[src/rtl/text_ctrl_pkg.sv]
// Shared constants, control-character codes and FSM state type for the
// UART-to-text-RAM cursor controller.
package text_ctrl_pkg;

    localparam int ROWS = 4;
    localparam int COLS = 32;

    localparam logic [7:0] CH_LF       = 8'h0A;
    localparam logic [7:0] CH_CR       = 8'h0D;
    localparam logic [7:0] CH_BS       = 8'h08;
    localparam logic [7:0] CH_FF       = 8'h0C;
    localparam logic [7:0] CH_PRINT_LO = 8'h20;
    localparam logic [7:0] CH_PRINT_HI = 8'h7E;

    typedef enum logic [1:0] {
        IDLE,
        PUT,
        CLR_ROW,
        CLR_ALL
    } state_t;

endpackage

[src/rtl/byte_hold_reg.sv]
// One-entry receive buffer: presents either the held byte or the live strobe
// to the controller, and flags bytes lost while the entry is occupied.
module byte_hold_reg (
    input  logic       clk,
    input  logic       reset,
    input  logic [7:0] rx_data,
    input  logic       rx_valid,
    input  logic       take,
    output logic       out_valid,
    output logic [7:0] out_data,
    output logic       overrun
);

    logic       hold_vld;
    logic [7:0] hold_data;

    // The held byte always has priority so arrival order is preserved.
    assign out_valid = hold_vld | rx_valid;
    assign out_data  = hold_vld ? hold_data : rx_data;

    always_ff @(posedge clk) begin
        if (reset) begin
            hold_vld <= 1'b0;
            overrun  <= 1'b0;
        end else if (hold_vld) begin
            if (take)
                hold_vld <= rx_valid;
            else if (rx_valid)
                overrun <= 1'b1;
        end else if (rx_valid && !take) begin
            hold_vld <= 1'b1;
        end
    end

    always_ff @(posedge clk) begin
        if (rx_valid && (hold_vld ? take : !take))
            hold_data <= rx_data;
    end

endmodule

[src/rtl/text_cursor_ctrl.sv]
// Cursor/FSM controller writing received characters into the 4x32 text RAM,
// handling LF/CR, BS and FF, with row and full-screen clears.
module text_cursor_ctrl
    import text_ctrl_pkg::*;
#(
    parameter int         COL_OFFSET     = 24,
    parameter bit         CLEAR_ON_RESET = 1'b1,
    parameter logic [7:0] FILL_CHAR      = 8'h20
) (
    input  logic       clk,
    input  logic       reset,
    input  logic [7:0] rx_data,
    input  logic       rx_valid,
    output logic       ram_we,
    output logic [1:0] ram_row,
    output logic [4:0] ram_col,
    output logic [7:0] ram_wdata,
    output logic [1:0] cur_row,
    output logic [4:0] cur_col,
    output logic       busy,
    output logic       overrun
);

    localparam logic [4:0] COL_OFF5 = 5'(COL_OFFSET);
    localparam logic [4:0] COL_LAST = 5'(COLS - 1);
    localparam logic [6:0] CNT_LAST = 7'(ROWS * COLS - 1);

    function automatic logic [4:0] phys(input logic [4:0] c);
        return c + COL_OFF5;
    endfunction

    state_t     state, state_nx;
    logic [6:0] cnt, cnt_nx, cnt_inc;
    logic [1:0] row_nx;
    logic [4:0] col_nx;
    logic       put_adv, adv_nx;
    logic       we_nx;
    logic [1:0] wrow_nx;
    logic [4:0] wcol_nx;
    logic [7:0] wdata_nx;
    logic       in_valid;
    logic [7:0] in_data;

    byte_hold_reg u_hold (
        .clk       (clk),
        .reset     (reset),
        .rx_data   (rx_data),
        .rx_valid  (rx_valid),
        .take      (state == IDLE),
        .out_valid (in_valid),
        .out_data  (in_data),
        .overrun   (overrun)
    );

    assign busy    = (state != IDLE);
    assign cnt_inc = cnt + 7'd1;

    // Next-state logic also selects the write that will be on the RAM port
    // during the next cycle, so every RAM output comes straight from a flop.
    always_comb begin
        state_nx = state;
        cnt_nx   = cnt;
        row_nx   = cur_row;
        col_nx   = cur_col;
        adv_nx   = put_adv;
        we_nx    = 1'b0;
        wrow_nx  = ram_row;
        wcol_nx  = ram_col;
        wdata_nx = ram_wdata;
        case (state)
            IDLE: begin
                if (in_valid) begin
                    if (in_data >= CH_PRINT_LO && in_data <= CH_PRINT_HI) begin
                        state_nx = PUT;
                        adv_nx   = 1'b1;
                        we_nx    = 1'b1;
                        wrow_nx  = cur_row;
                        wcol_nx  = phys(cur_col);
                        wdata_nx = in_data;
                    end else if (in_data == CH_LF || in_data == CH_CR) begin
                        state_nx = CLR_ROW;
                        cnt_nx   = 7'd0;
                        row_nx   = cur_row + 2'd1;
                        col_nx   = 5'd0;
                        we_nx    = 1'b1;
                        wrow_nx  = cur_row + 2'd1;
                        wcol_nx  = phys(5'd0);
                        wdata_nx = FILL_CHAR;
                    end else if (in_data == CH_BS) begin
                        if (cur_col != 5'd0) begin
                            state_nx = PUT;
                            adv_nx   = 1'b0;
                            col_nx   = cur_col - 5'd1;
                            we_nx    = 1'b1;
                            wrow_nx  = cur_row;
                            wcol_nx  = phys(cur_col - 5'd1);
                            wdata_nx = FILL_CHAR;
                        end
                    end else if (in_data == CH_FF) begin
                        state_nx = CLR_ALL;
                        cnt_nx   = 7'd0;
                        we_nx    = 1'b1;
                        wrow_nx  = 2'd0;
                        wcol_nx  = phys(5'd0);
                        wdata_nx = FILL_CHAR;
                    end
                end
            end
            PUT: begin
                state_nx = IDLE;
                if (put_adv) begin
                    if (cur_col != COL_LAST) begin
                        col_nx = cur_col + 5'd1;
                    end else begin
                        state_nx = CLR_ROW;
                        cnt_nx   = 7'd0;
                        row_nx   = cur_row + 2'd1;
                        col_nx   = 5'd0;
                        we_nx    = 1'b1;
                        wrow_nx  = cur_row + 2'd1;
                        wcol_nx  = phys(5'd0);
                        wdata_nx = FILL_CHAR;
                    end
                end
            end
            CLR_ROW: begin
                if (cnt[4:0] == COL_LAST) begin
                    state_nx = IDLE;
                end else begin
                    cnt_nx   = cnt_inc;
                    we_nx    = 1'b1;
                    wrow_nx  = cur_row;
                    wcol_nx  = phys(cnt_inc[4:0]);
                    wdata_nx = FILL_CHAR;
                end
            end
            CLR_ALL: begin
                // After reset the first cycle carries no write; the sweep
                // starts from index 0 on the following cycle.
                if (!ram_we) begin
                    cnt_nx   = 7'd0;
                    we_nx    = 1'b1;
                    wrow_nx  = 2'd0;
                    wcol_nx  = phys(5'd0);
                    wdata_nx = FILL_CHAR;
                end else if (cnt == CNT_LAST) begin
                    state_nx = IDLE;
                    row_nx   = 2'd0;
                    col_nx   = 5'd0;
                end else begin
                    cnt_nx   = cnt_inc;
                    we_nx    = 1'b1;
                    wrow_nx  = cnt_inc[6:5];
                    wcol_nx  = phys(cnt_inc[4:0]);
                    wdata_nx = FILL_CHAR;
                end
            end
            default: state_nx = IDLE;
        endcase
    end

    always_ff @(posedge clk) begin
        if (reset) begin
            state     <= CLEAR_ON_RESET ? CLR_ALL : IDLE;
            cnt       <= 7'd0;
            put_adv   <= 1'b0;
            cur_row   <= 2'd0;
            cur_col   <= 5'd0;
            ram_we    <= 1'b0;
            ram_row   <= 2'd0;
            ram_col   <= 5'd0;
            ram_wdata <= 8'd0;
        end else begin
            state     <= state_nx;
            cnt       <= cnt_nx;
            put_adv   <= adv_nx;
            cur_row   <= row_nx;
            cur_col   <= col_nx;
            ram_we    <= we_nx;
            ram_row   <= wrow_nx;
            ram_col   <= wcol_nx;
            ram_wdata <= wdata_nx;
        end
    end

endmodule

[config.mk]
export PLATFORM = ihp-sg13g2
export DESIGN_NAME = text_cursor_ctrl
export DESIGN_NICKNAME = d
export VERILOG_FILES = /design/src/rtl/text_ctrl_pkg.sv /design/src/rtl/byte_hold_reg.sv /design/src/rtl/text_cursor_ctrl.sv
export SDC_FILE = /design/constraint.sdc
export NUM_CORES = 1
export LEC_CHECK = 0
export BUFFER_PORTS_ARGS = -buffer_cell sg13g2_buf_2
export CAP_MARGIN = 20
export CORE_MARGIN = 20
export CORE_UTILIZATION = 44
export DETAILED_ROUTE_END_ITERATION = 8
export PLACE_DENSITY = 0.65
export SETUP_SLACK_MARGIN = 0.05
export SYNTH_ARGS = -nofsm -noshare
export SYNTH_HDL_FRONTEND = slang
export SYNTH_SLANG_ARGS = --single-unit
[constraint.sdc]
create_clock -name clk -period 3.6 [get_ports clk]
set_input_delay 0.36 -clock clk [delete_from_list [all_inputs] [get_ports clk]]
set_output_delay 0.36 -clock clk [all_outputs]
set_load 0.005 [all_outputs]
# After elaboration in Yosys (flattened, before gate mapping)
# Index checks and enable logic that the tools add are counted.
# Widths: inputs -> output; s select.
[classes] addsub=7 n_lt_le_gt_ge=2 n_eq_ne=27 mux=94 bitwise_logic=2 reduce_logical=18
[ops] operator="$mux 5" n=20
[ops] operator="$mux 8" n=12
[ops] operator="$mux 7" n=10
[ops] operator="$mux 2" n=25
[ops] operator="$eq 8x4->1 const B" n=4
[ops] operator="$pmux 8 s4" n=1
[ops] operator="$pmux 7 s4" n=1
[ops] operator="$reduce_and 8->1" n=3
[ops] operator="$ne 2x2->1 const B" n=10
[ops] operator="$pmux 5 s4" n=1
[ops] operator="$mux 1" n=19
[ops] operator="$pmux 2 s4" n=2
[ops] operator="$add 5x5->5 const B" n=3
[ops] operator="$ne 3x3->1 const B" n=5
[ops] operator="$ne 5x5->1 const B" n=3
[ops] operator="$pmux 5 s3" n=1
[ops] operator="$ge 8x6->1 const B" n=1
[ops] operator="$le 8x7->1 const B" n=1
[ops] operator="$add 7x1->7 const B" n=1
[ops] operator="$eq 7x7->1 const B" n=1
[ops] operator="$reduce_and 7->1" n=1
[ops] operator="$pmux 2 s3" n=1
[ops] operator="$reduce_and 6->1" n=1
[ops] operator="$reduce_bool 2->1" n=3
[ops] operator="other kinds (17)" n=20
[word_totals] register_bits=43 inputBits=11 output_inout_bits=25 elab_cells=162

# Longest topological paths before layout
# Gate-level depths: netlist (run 1).
[logic_depth] depth_word=8 mapped_depth=11 depth_no_buf=7

# Hierarchy
# A second synthesis (run 1) with hierarchy kept.
[hier_totals] hier_cells=338 hier_area_um2=5134.6
[modules_own_cells] module="text_cursor_ctrl" n_inst=1 cells_per_inst=301 area_each_um2=4252.8 seq_area_each_um2=1567.6
[modules_own_cells] module="byte_hold_reg" n_inst=1 cells_per_inst=37 area_each_um2=881.8 seq_area_each_um2=489.9

# Worst setup path after synthesis (run 1)
# No wires, ideal clock.
[synth_timing] path_kind="input-to-reg" from="input rx_data[7]" to="register ram_row[1]" setup_time_ns=0.128 arrival_ns=1.482 required_ns=3.472 slack_ns=1.990 path_stages=10 n_path_buf=3 cell_sequence="or2_1 > or4_1 > a221oi_1 > buf_2 > nor3_2 > a221oi_1 > buf_4 > buf_8 > nor2_1 > nor3_2"
[synth_via] elab_chain_len=7 elab_cells_between_ends=17 classes_between="2 x order compare; 6 x eq/ne; 6 x mux; 3 x reduce/logical"
[synth_lines] element="from (decl)" line="text_cursor_ctrl.sv:12" rtl="input logic [7:0] rx_data,"
[synth_lines] element="$mux 8 *" line="byte_hold_reg.sv:19" rtl="assign out_data = hold_vld ? hold_data : rx_data;"
[synth_lines] element="parallel branches: the longest is 6 deep, another holds $ge 8x6->1"
[synth_lines] element="to (signal assigned)" line="text_cursor_ctrl.sv:180" rtl="ram_row <= wrow_nx;"
[synth_lines] element="to (decl)" line="text_cursor_ctrl.sv:15" rtl="output logic [1:0] ram_row,"
# Mark *: on every way between the ends. The select of a mux whose other input is x is not followed.
# A chain may end at the register's enable or synchronous reset.

# Final worst setup path (run 1)
[layout_timing] from="register u_hold.hold_vld" to="register ram_row[0]"
[layout_via] elab_chain_len=7 elab_cells_between_ends=19 classes_between="2 x order compare; 7 x eq/ne; 6 x mux; 1 x bitwise; 3 x reduce/logical"
[layout_lines] element="from (decl)" line="byte_hold_reg.sv:14" rtl="logic hold_vld;"
[layout_lines] element="from (signal assigned)" line="byte_hold_reg.sv:27" rtl="hold_vld <= rx_valid;"
[layout_lines] element="parallel branches: the longest is 7 deep, another holds $ge 8x6->1"
# Several ways; the timed one is not identified. The select of a mux whose other input is x is not followed.

==> results.ini, run 1 <==
[synthesis]
synth_ff_type = dfrbpq_1
synth_seq_cells = 42
seq_area_frac_synth = 0.395
yosys-top-cells-area = dfrbpq_1, a21oi_1, mux2_1
synth_area_um2 = 5210
synth_top_cell_by_area = dfrbpq_1
synthCells = 351
syn_avg_cell_area_um2 = 14.8
yosysTopAreaCellShare = 0.395
yosys_warnings = 1
ys_types = 37

[global_routing]
antenna_found_initial = 0
track_usage = 0.0695
grt_max_degree = 9
grt_pass1_vias = 2815
grt_pass1_wl_mm = 17.3
grt_util_metal3 = 0.113
top_usage_layer = Metal2
grt_overflow_total = 0
metal2_usage = 0.172
metal4_usage = 0

[timing]
fmaxAchievable_mhz = 415
fin_skew_ns = 0.00730
fin_setup_tns_ns = 0
report.final.setup_viol = 0
finalHoldViolCount = 0
drv_fanout = 0
max-slew-margin-rel = 0.801
layout_setup_ws_ns = 1.19
rsz0062_at_grt = false
period_needed_ns = 2.41
slew_viol_final = 0
tightestPinTransition_ns = 0.498
min_period_over_period = 0.669
hold_slack_ns = 0.260

[worst_setup_path]
path_class = register to register
max_stage_delay_ns = 0.46
cp_top_family = compound AO/OA/AOI/OAI gates
r2r_cells = 10
path_common_cell = buf_1
cp.required_ns = 3.70
path_max_fanout = 8
crit_cells = 10
worstSetupStartpointType = register
path_cells = buf_1 -> mux2_1 -> and3_1 -> a221oi_1 -> nor3_2 -> a221oi_1 -> buf_1 -> buf_1 -> o21ai_1 -> a21oi_1
cp_num_buf_inv = 3
crit_path_top_delay_cell = a221oi_1
critPathCaptureType = register
critical_path_arrival_ns = 2.51

[cts]
clkTransAtPathRegs_ns = 0.05
postCtsHoldBufs = 0
clockBufferDepth = 2
cts_root_buffer = buf_4
clock_latency_ns = 0.23
cts_buffers = 9
clkSinkCount = 42
cts_tree = done
postCtsSetupBuffers = 0
htree_levels = 3
cts_resized = 0

[placed_design]
dp_hpwl_mm = 8.55
portBuffers = 34
gp_congestion = 0.491
dp_slack_ns = 1.24

[power_and_ir_drop]
p_per_area_nw_per_um2 = 158
p_leak_nw = 366
ir_drop_uv = 1490
power_mw = 0.937

[drt]
wl_mm = 10.7
vias_per_cell = 6.20
drtIter0Drc = 166
drc = 0
drtAntennaViolNets = 0
first_pass_iters = 4
avgRoutedWirePerCell_um = 24.3
vias = 2741

[job]
drv_cap = 0

[die]
core_um2 = 11500
dieArea_um2 = 22100
pin_count = 36
num_rows = 28
die_h_um = 149
tapCellCount = 0
die_w_um = 149
start_util = 0.454

[cells_and_area]
drive_above_1_share = 0.113
area_growth_pct = 13.6
fin_util = 0.515
final_nets = 449
antennaDiodeCount = 0

[min_path]
hp-class = primary input to register
worstHoldPathCells = 2

[run_status]
status = completed

[cells in the mapped netlist, drive strengths merged (5+ instances only)]
master   n
a21oi   45
dfrbpq  42
nand2   33
o21ai   31
nor2    26
buf     22
nand3   20
mux2    18
inv     16
a221oi  14
a21o    11
nand2b  11
and2     9
nor3     8
a22oi    5
nor4     5
xnor2    5
[path summary, 6_finish.rpt]
kind                                             startpoint                     endpoint  slack [ns]
worst max-delay path             u_hold.hold_vld$_SDFF_PP0_      ram_row[0]$_SDFFE_PP0P_        1.19
worst min-delay path                                  reset          cnt[4]$_SDFFE_PP0P_        0.26
worst max register to register   u_hold.hold_vld$_SDFF_PP0_      ram_row[0]$_SDFFE_PP0P_        1.19
worst min register to register  u_hold.overrun$_SDFFE_PP0P_  u_hold.overrun$_SDFFE_PP0P_        0.29
[per-stage QoR]
step / area [um^2] / std cells
2_1_floorplan: 5510 / 392
3_3_place_gp: 5750 / 427
3_5_place_dp: 5750 / 427
4_1_cts: 5920 / 442
5_1_grt: 5920 / 442
6_report: 5920 / 442
[sequential cells by signal, indices dropped and copies added (netlist names)]
register          cells
u_hold.hold_vld       1
cur_row               2
put_adv               1
ram_we                1
ram_row               2
state                 2
ram_wdata             7
ram_col               5
u_hold.hold_data      8
cnt                   7
cur_col               5
u_hold.overrun        1
[layout by cell type, fill, tap and decap left out]
cell type  synthesis  routed
a21o_1            11      11
a21oi_1           44      44
a21oi_2            1       1
a221oi_1          14      14
a22oi_1            5       5
and2_1             9       9
and3_1             3       3
and4_1             3       3
buf_1             11      23
buf_2              7      34
buf_4              1       9
dfrbpq_1          42      42
inv_1             15      21
inv_2              1       1
mux2_1            18      18
mux4_1             1       1
nand2_1           33      33
nand2b_1          11      11
nand3_1           20      20
nand3b_1           4       4
nand4_1            1       1
nor2_1            25      25
nor2_2             1       1
nor2b_1            3       3
nor3_1             5       5
nor3_2             3       3
nor4_1             4       4
nor4_2             1       1
o21ai_1           31      31
or2_1              3       3
or3_1              4       4
or4_1              4       4
tiehi              1      42
tielo              1       1
xnor2_1            5       5
xor2_1             2       2
[final cells by class]
cell class                 instances  area (um^2)
fill                             691         5560
tie                               43          312
clock buffer                       9          131
sequential                        42         2060
inverter                          16         88.9
timing repair buffer              57          475
clock inverter                     6         32.7
multi-input combinational        269         2820
[per-layer routing]
| metal | share of wire | wire length (um) |
|---|---|---|
| Metal3 | 0.46 | 4990 |
| Metal5 | 0 | 0 |
| Metal4 | 0.052 | 558 |
| Metal2 | 0.48 | 5190 |
[power by group]
part / total (mW) / internal, mW / switching (mW)
clock network: 0.205 / 0.0968 / 0.108
logic: 0.0744 / 0.0330 / 0.0414
registers: 0.657 / 0.646 / 0.0111
total: 0.937 / 0.776 / 0.161
[logic make-up after synthesis]
group / Yosys count / synth area share
AND/OR/NAND/NOR: 137 / 0.242
flip-flops: 42 / 0.395
XOR/XNOR: 7 / 0.0195
other: 2 / 0.00279
multiplexers: 19 / 0.0700
buffers and inverters: 38 / 0.0610
AO/OA/AOI/OAI: 106 / 0.210
No activity file was read; power rests on OpenSTA's default activity.
==> inputs of run 2 (changes only) <==
clock period = 2.45 ns   (was 3.6 ns; I/O delays follow)
==> run 2 against run 1 <==
  * Largest power group unchanged
  * Clock skew shrank 0.00067 ns
  * Register-to-register slack lost 0.88 ns
  * Critical path depth grew 1
  * First-iteration DRC count shrank 13%
  * Total power grew 48%
  * Count of clock-buffer cells in the layout is the same
  * Via count grew 1.9%
  * Final cell count grew 0.90%
  * Critical endpoint is now ram_col[1]$_SDFFE_PP0P_
  * Combinational power grew 48%
  * Highest routed layer unchanged
  * Utilization grew 0.27 points
  * Largest cell class unchanged
==> results.ini, run 2 (synthesized netlist as in run 1, its figures left out) <==
[run_status]
status = completed

[drt]
wl_metal3_mm = 4.98
drt-metal2-wl_mm = 5.22
drtIter0Drc = 144
drc = 0
vias_per_cell = 6.26
wl_mm = 10.5
wl_metal4_um = 336
drtAntennaViolNets = 0
vias = 2793
first_pass_iters = 4
avgRoutedWirePerCell_um = 23.6

[worst_setup_path]
path_cells = buf_1 -> mux2_1 -> nand2b_1 -> a221oi_1 -> buf_1 -> buf_1 -> a221oi_1 -> buf_1 -> buf_1 -> o21ai_1 -> a21oi_1
crit_path_top_delay_cell = dfrbpq_1
critPathCaptureType = register
r2r_cells = 11
ff2ff_setup_slack_ns = 0.31
max_stage_delay_ns = 0.25
cp_top_family = buffers and inverters
path_class = register to register
cp.required_ns = 2.56
crit_cells = 11
critical_path_arrival_ns = 2.25
path_common_cell = buf_1
cp_num_buf_inv = 5
worstSetupStartpointType = register
path_max_fanout = 8

[timing]
finalHoldViolCount = 0
period_needed_ns = 2.14
slew_viol_final = 0
rsz0062_at_grt = false
fin_skew_ns = 0.00662
report.final.setup_viol = 0
drv_fanout = 0
tightestPinTransition_ns = 0.375
fmaxAchievable_mhz = 468
layout_setup_ws_ns = 0.314
max-slew-margin-rel = 0.851
fin_setup_tns_ns = 0
min_period_over_period = 0.872

[die]
core_um2 = 11500
die_h_um = 149
pin_count = 36
die_w_um = 149
start_util = 0.454
tapCellCount = 0
num_rows = 28
dieArea_um2 = 22100

[cells_and_area]
drive_above_1_share = 0.114
regMostFlops = u_hold.hold_data
postLayoutCellArea_um2 = 5950
antennaDiodeCount = 0
largest_register_ffs = 8
fillers = 692
final_cell_mix = a21oi_1, dfrbpq_1, tiehi
layout_commonest_cell = a21oi_1
final_nets = 453
area_growth_pct = 14.2
largest_registers = u_hold.hold_data x8, cnt x7, ram_wdata x7

[cts]
clockBufferDepth = 2
htree_levels = 3
postCtsHoldBufs = 0
cts_root_buffer = buf_4
cts_buffers = 9
clkSinkCount = 42
cts_tree = done
cts_resized = 0
clkTransAtPathRegs_ns = 0.05
clock_latency_ns = 0.24
postCtsSetupBuffers = 0

[global_routing]
grt_overflow_total = 0
grt_pass1_vias = 2810
antenna_found_initial = 0
track_usage = 0.0673
grt_pass1_wl_mm = 17.0
grt_max_degree = 9

[min_path]
hp-class = primary input to register
worstHoldPathCells = 2

[power_and_ir_drop]
p_leak_nw = 364
ir_drop_uv = 2330
p_per_area_nw_per_um2 = 233

[placed_design]
dp_hpwl_mm = 8.35
portBuffers = 34
gp_congestion = 0.500
dp_slack_ns = 0.381
placed_area_um2 = 5780

[job]
drv_cap = 0

==> run 2: worst paths after layout <==
| path | start | to |
|---|---|---|
| worst max-delay path | u_hold.hold_vld$_SDFF_PP0_ | ram_col[1]$_SDFFE_PP0P_ |
| worst min-delay path | rx_data[7] | u_hold.hold_data[7]$_DFFE_PP_ |
| worst max register to register | u_hold.hold_vld$_SDFF_PP0_ | ram_col[1]$_SDFFE_PP0P_ |
| worst min register to register | u_hold.overrun$_SDFFE_PP0P_ | u_hold.overrun$_SDFFE_PP0P_ |
==> run 2: layout make-up <==
class,count,area (um^2),area share
clock buffer,9,131,0.0220
clock inverter,6,32.7,0.00549
inverter,16,88.9,0.0149
multi-input combinational,269,2820,0.474
sequential,42,2060,0.346
tie,43,312,0.0525
timing repair buffer,61,506,0.0851
==> run 2: where the power goes <==
part / total, mW / switching, mW / internal (mW)
sequential: 0.965 / 0.0157 / 0.949
combinational: 0.110 / 0.0603 / 0.0498
clock: 0.310 / 0.168 / 0.142
==> run 2: per-layer routing <==
metal,global-route usage,part of all wire
Metal2,0.163,0.50
Metal3,0.112,0.47
Metal4,0,0.032
Metal5,0,0
==> run 2: worst reg2reg max path: cells and delay by family (launching register included) <==
family                 cells  stage delay, ns
flip-flops                 1            0.25
AO/OA/AOI/OAI              4            0.53
multiplexers               1            0.24
buffers and inverters      5            0.90
AND/OR/NAND/NOR            1            0.09
==> run 2: metrics by stage <==
step                      utilization  cells  hold slack, ns  total power [mW]
after floorplan                     -    392           0.278              1.05
after global placement          0.504    431           0.281              1.08
after detailed placement        0.504    431           0.286              1.08
after CTS                       0.518    446           0.196              1.39
after global routing            0.518    446           0.186              1.44
final                           0.518    446           0.202              1.39
==> inputs of run 3 (changes only) <==
CELL_PAD_IN_SITES_DETAIL_PLACEMENT = 1   (was unset)
CELL_PAD_IN_SITES_GLOBAL_PLACEMENT = 1   (was unset)
CTS_CLUSTER_DIAMETER = 30   (was unset)
PLACE_DENSITY = 0.8   (was 0.65)
==> run 3 against run 2 <==
  * Die area unchanged
  * Total power increased by 0.67%
  * Clock skew increased by 0.0061 ns
  * Highest routed layer is now Metal5
==> results.ini, run 3 (synthesized netlist as in run 1, its figures left out) <==
[cts]
htree_levels = 3
clock_latency_ns = 0.24
cts_buffers = 9
clkSinkCount = 42
postCtsHoldBufs = 0
cts_root_buffer = buf_4
cts_resized = 0
clkTransAtPathRegs_ns = 0.05
postCtsSetupBuffers = 0
clockBufferDepth = 2
cts_tree = done

[cells_and_area]
final_nets = 449
largest_registers = u_hold.hold_data x8, cnt x7, ram_wdata x7
fin_cells = 442
final_cell_mix = a21oi_1, dfrbpq_1, tiehi
antennaDiodeCount = 0
largest_register_ffs = 8
layout_commonest_cell = a21oi_1
drive_above_1_share = 0.118
area_growth_pct = 13.9
regMostFlops = u_hold.hold_data

[power_and_ir_drop]
ir_drop_uv = 1770
p_leak_nw = 323
p_per_area_nw_per_um2 = 235

[die]
pin_count = 36
die_w_um = 149
die_h_um = 149
num_rows = 28
tapCellCount = 0
core_um2 = 11500
start_util = 0.454
dieArea_um2 = 22100

[worst_setup_path]
critPathCaptureType = register
critical_path_arrival_ns = 2.24
cp_top_family = compound AO/OA/AOI/OAI gates
path_class = register to register
crit_cells = 9
crit_path_top_delay_cell = dfrbpq_1
cp.required_ns = 2.57
path_max_fanout = 8
path_cells = buf_1 -> mux2_1 -> nand2b_1 -> a221oi_1 -> buf_1 -> a221oi_1 -> nor4_2 -> mux4_1 -> a21o_1
cp_num_buf_inv = 2
r2r_cells = 9
worstSetupStartpointType = register
max_stage_delay_ns = 0.28

[placed_design]
dp.cells = 427
gp_congestion = 0.485
portBuffers = 34
dp_hpwl_mm = 9.30

[timing]
hold_slack_ns = 0.153
rsz0062_at_grt = false
fmaxAchievable_mhz = 472
period_needed_ns = 2.12
report.final.setup_viol = 0
fin_setup_tns_ns = 0
drv_fanout = 0
slew_viol_final = 0
finalHoldViolCount = 0
tightestPinTransition_ns = 0.417
fin_skew_ns = 0.0127
max-slew-margin-rel = 0.834
min_period_over_period = 0.865

[min_path]
worstHoldPathCells = 2
hp-class = primary input to register

[drt]
drtIter0Drc = 173
avgRoutedWirePerCell_um = 26.4
drc = 0
vias_per_cell = 6.20
drtAntennaViolNets = 0
first_pass_iters = 4
wl_mm = 11.7
vias = 2739

[job]
drv_cap = 0

[global_routing]
grt_pass1_wl_mm = 18.9
antenna_found_initial = 0
grt_pass1_vias = 2950
grt_max_degree = 9
track_usage = 0.0756
grt_overflow_total = 0

[run_status]
status = completed

run 3: cell count changes in the layout (fill, tap and decap cells not counted):
cell and change:
buf_1 -5, buf_8 +1
run 3: report_power, final:
part	internal, mW	switching, mW
logic	0.0488	0.0633
clock network	0.143	0.174
registers	0.948	0.0172
total	1.14	0.254
run 3: area by class of cell:
class | count | area, um^2
clock buffer | 9 | 131
clock inverter | 6 | 32.7
fill | 841 | 5550
inverter | 16 | 88.9
multi-input combinational | 269 | 2820
sequential | 42 | 2060
tie | 43 | 312
timing repair buffer | 57 | 494
run 3: per-stage QoR:
stage | setup WS (ns) | power (mW) | util | cell area [um^2]
after detailed placement | 0.354 | 1.09 | 0.503 | 5770
after floorplan | 0.955 | 1.05 | - | 5510
after global routing | 0.105 | 1.44 | 0.517 | 5930
after global placement | 0.441 | 1.08 | 0.503 | 5770
after CTS | 0.325 | 1.40 | 0.517 | 5930
final | 0.331 | 1.39 | 0.517 | 5930
run 3: final timing paths:
kind / from / slack (ns) / end
worst max-delay path: u_hold.hold_vld$_SDFF_PP0_ / 0.33 / cur_col[2]$_SDFFE_PP0P_
worst max register to register: u_hold.hold_vld$_SDFF_PP0_ / 0.33 / cur_col[2]$_SDFFE_PP0P_
worst min-delay path: reset / 0.15 / cnt[4]$_SDFFE_PP0P_
worst min register to register: ram_wdata[4]$_SDFFE_PP0P_ / 0.30 / ram_wdata[4]$_SDFFE_PP0P_
run 3: layer usage:
metal | up-vias | wire, um | global-route usage
Metal5 | - | 10 | 0
Metal4 | 2 | 285 | 0
Metal3 | 47 | 5230 | 0.123
Metal2 | 1265 | 6150 | 0.188
Metal1 | 1425 | - | -
run 3: worst register-to-register path, stage by stage (launching register included):
cell	delay, ns
dfrbpq_1	0.28
buf_1	0.22
mux2_1	0.24
nand2b_1	0.10
a221oi_1	0.22
buf_1	0.23
a221oi_1	0.21
nor4_2	0.22
mux4_1	0.21
a21o_1	0.10
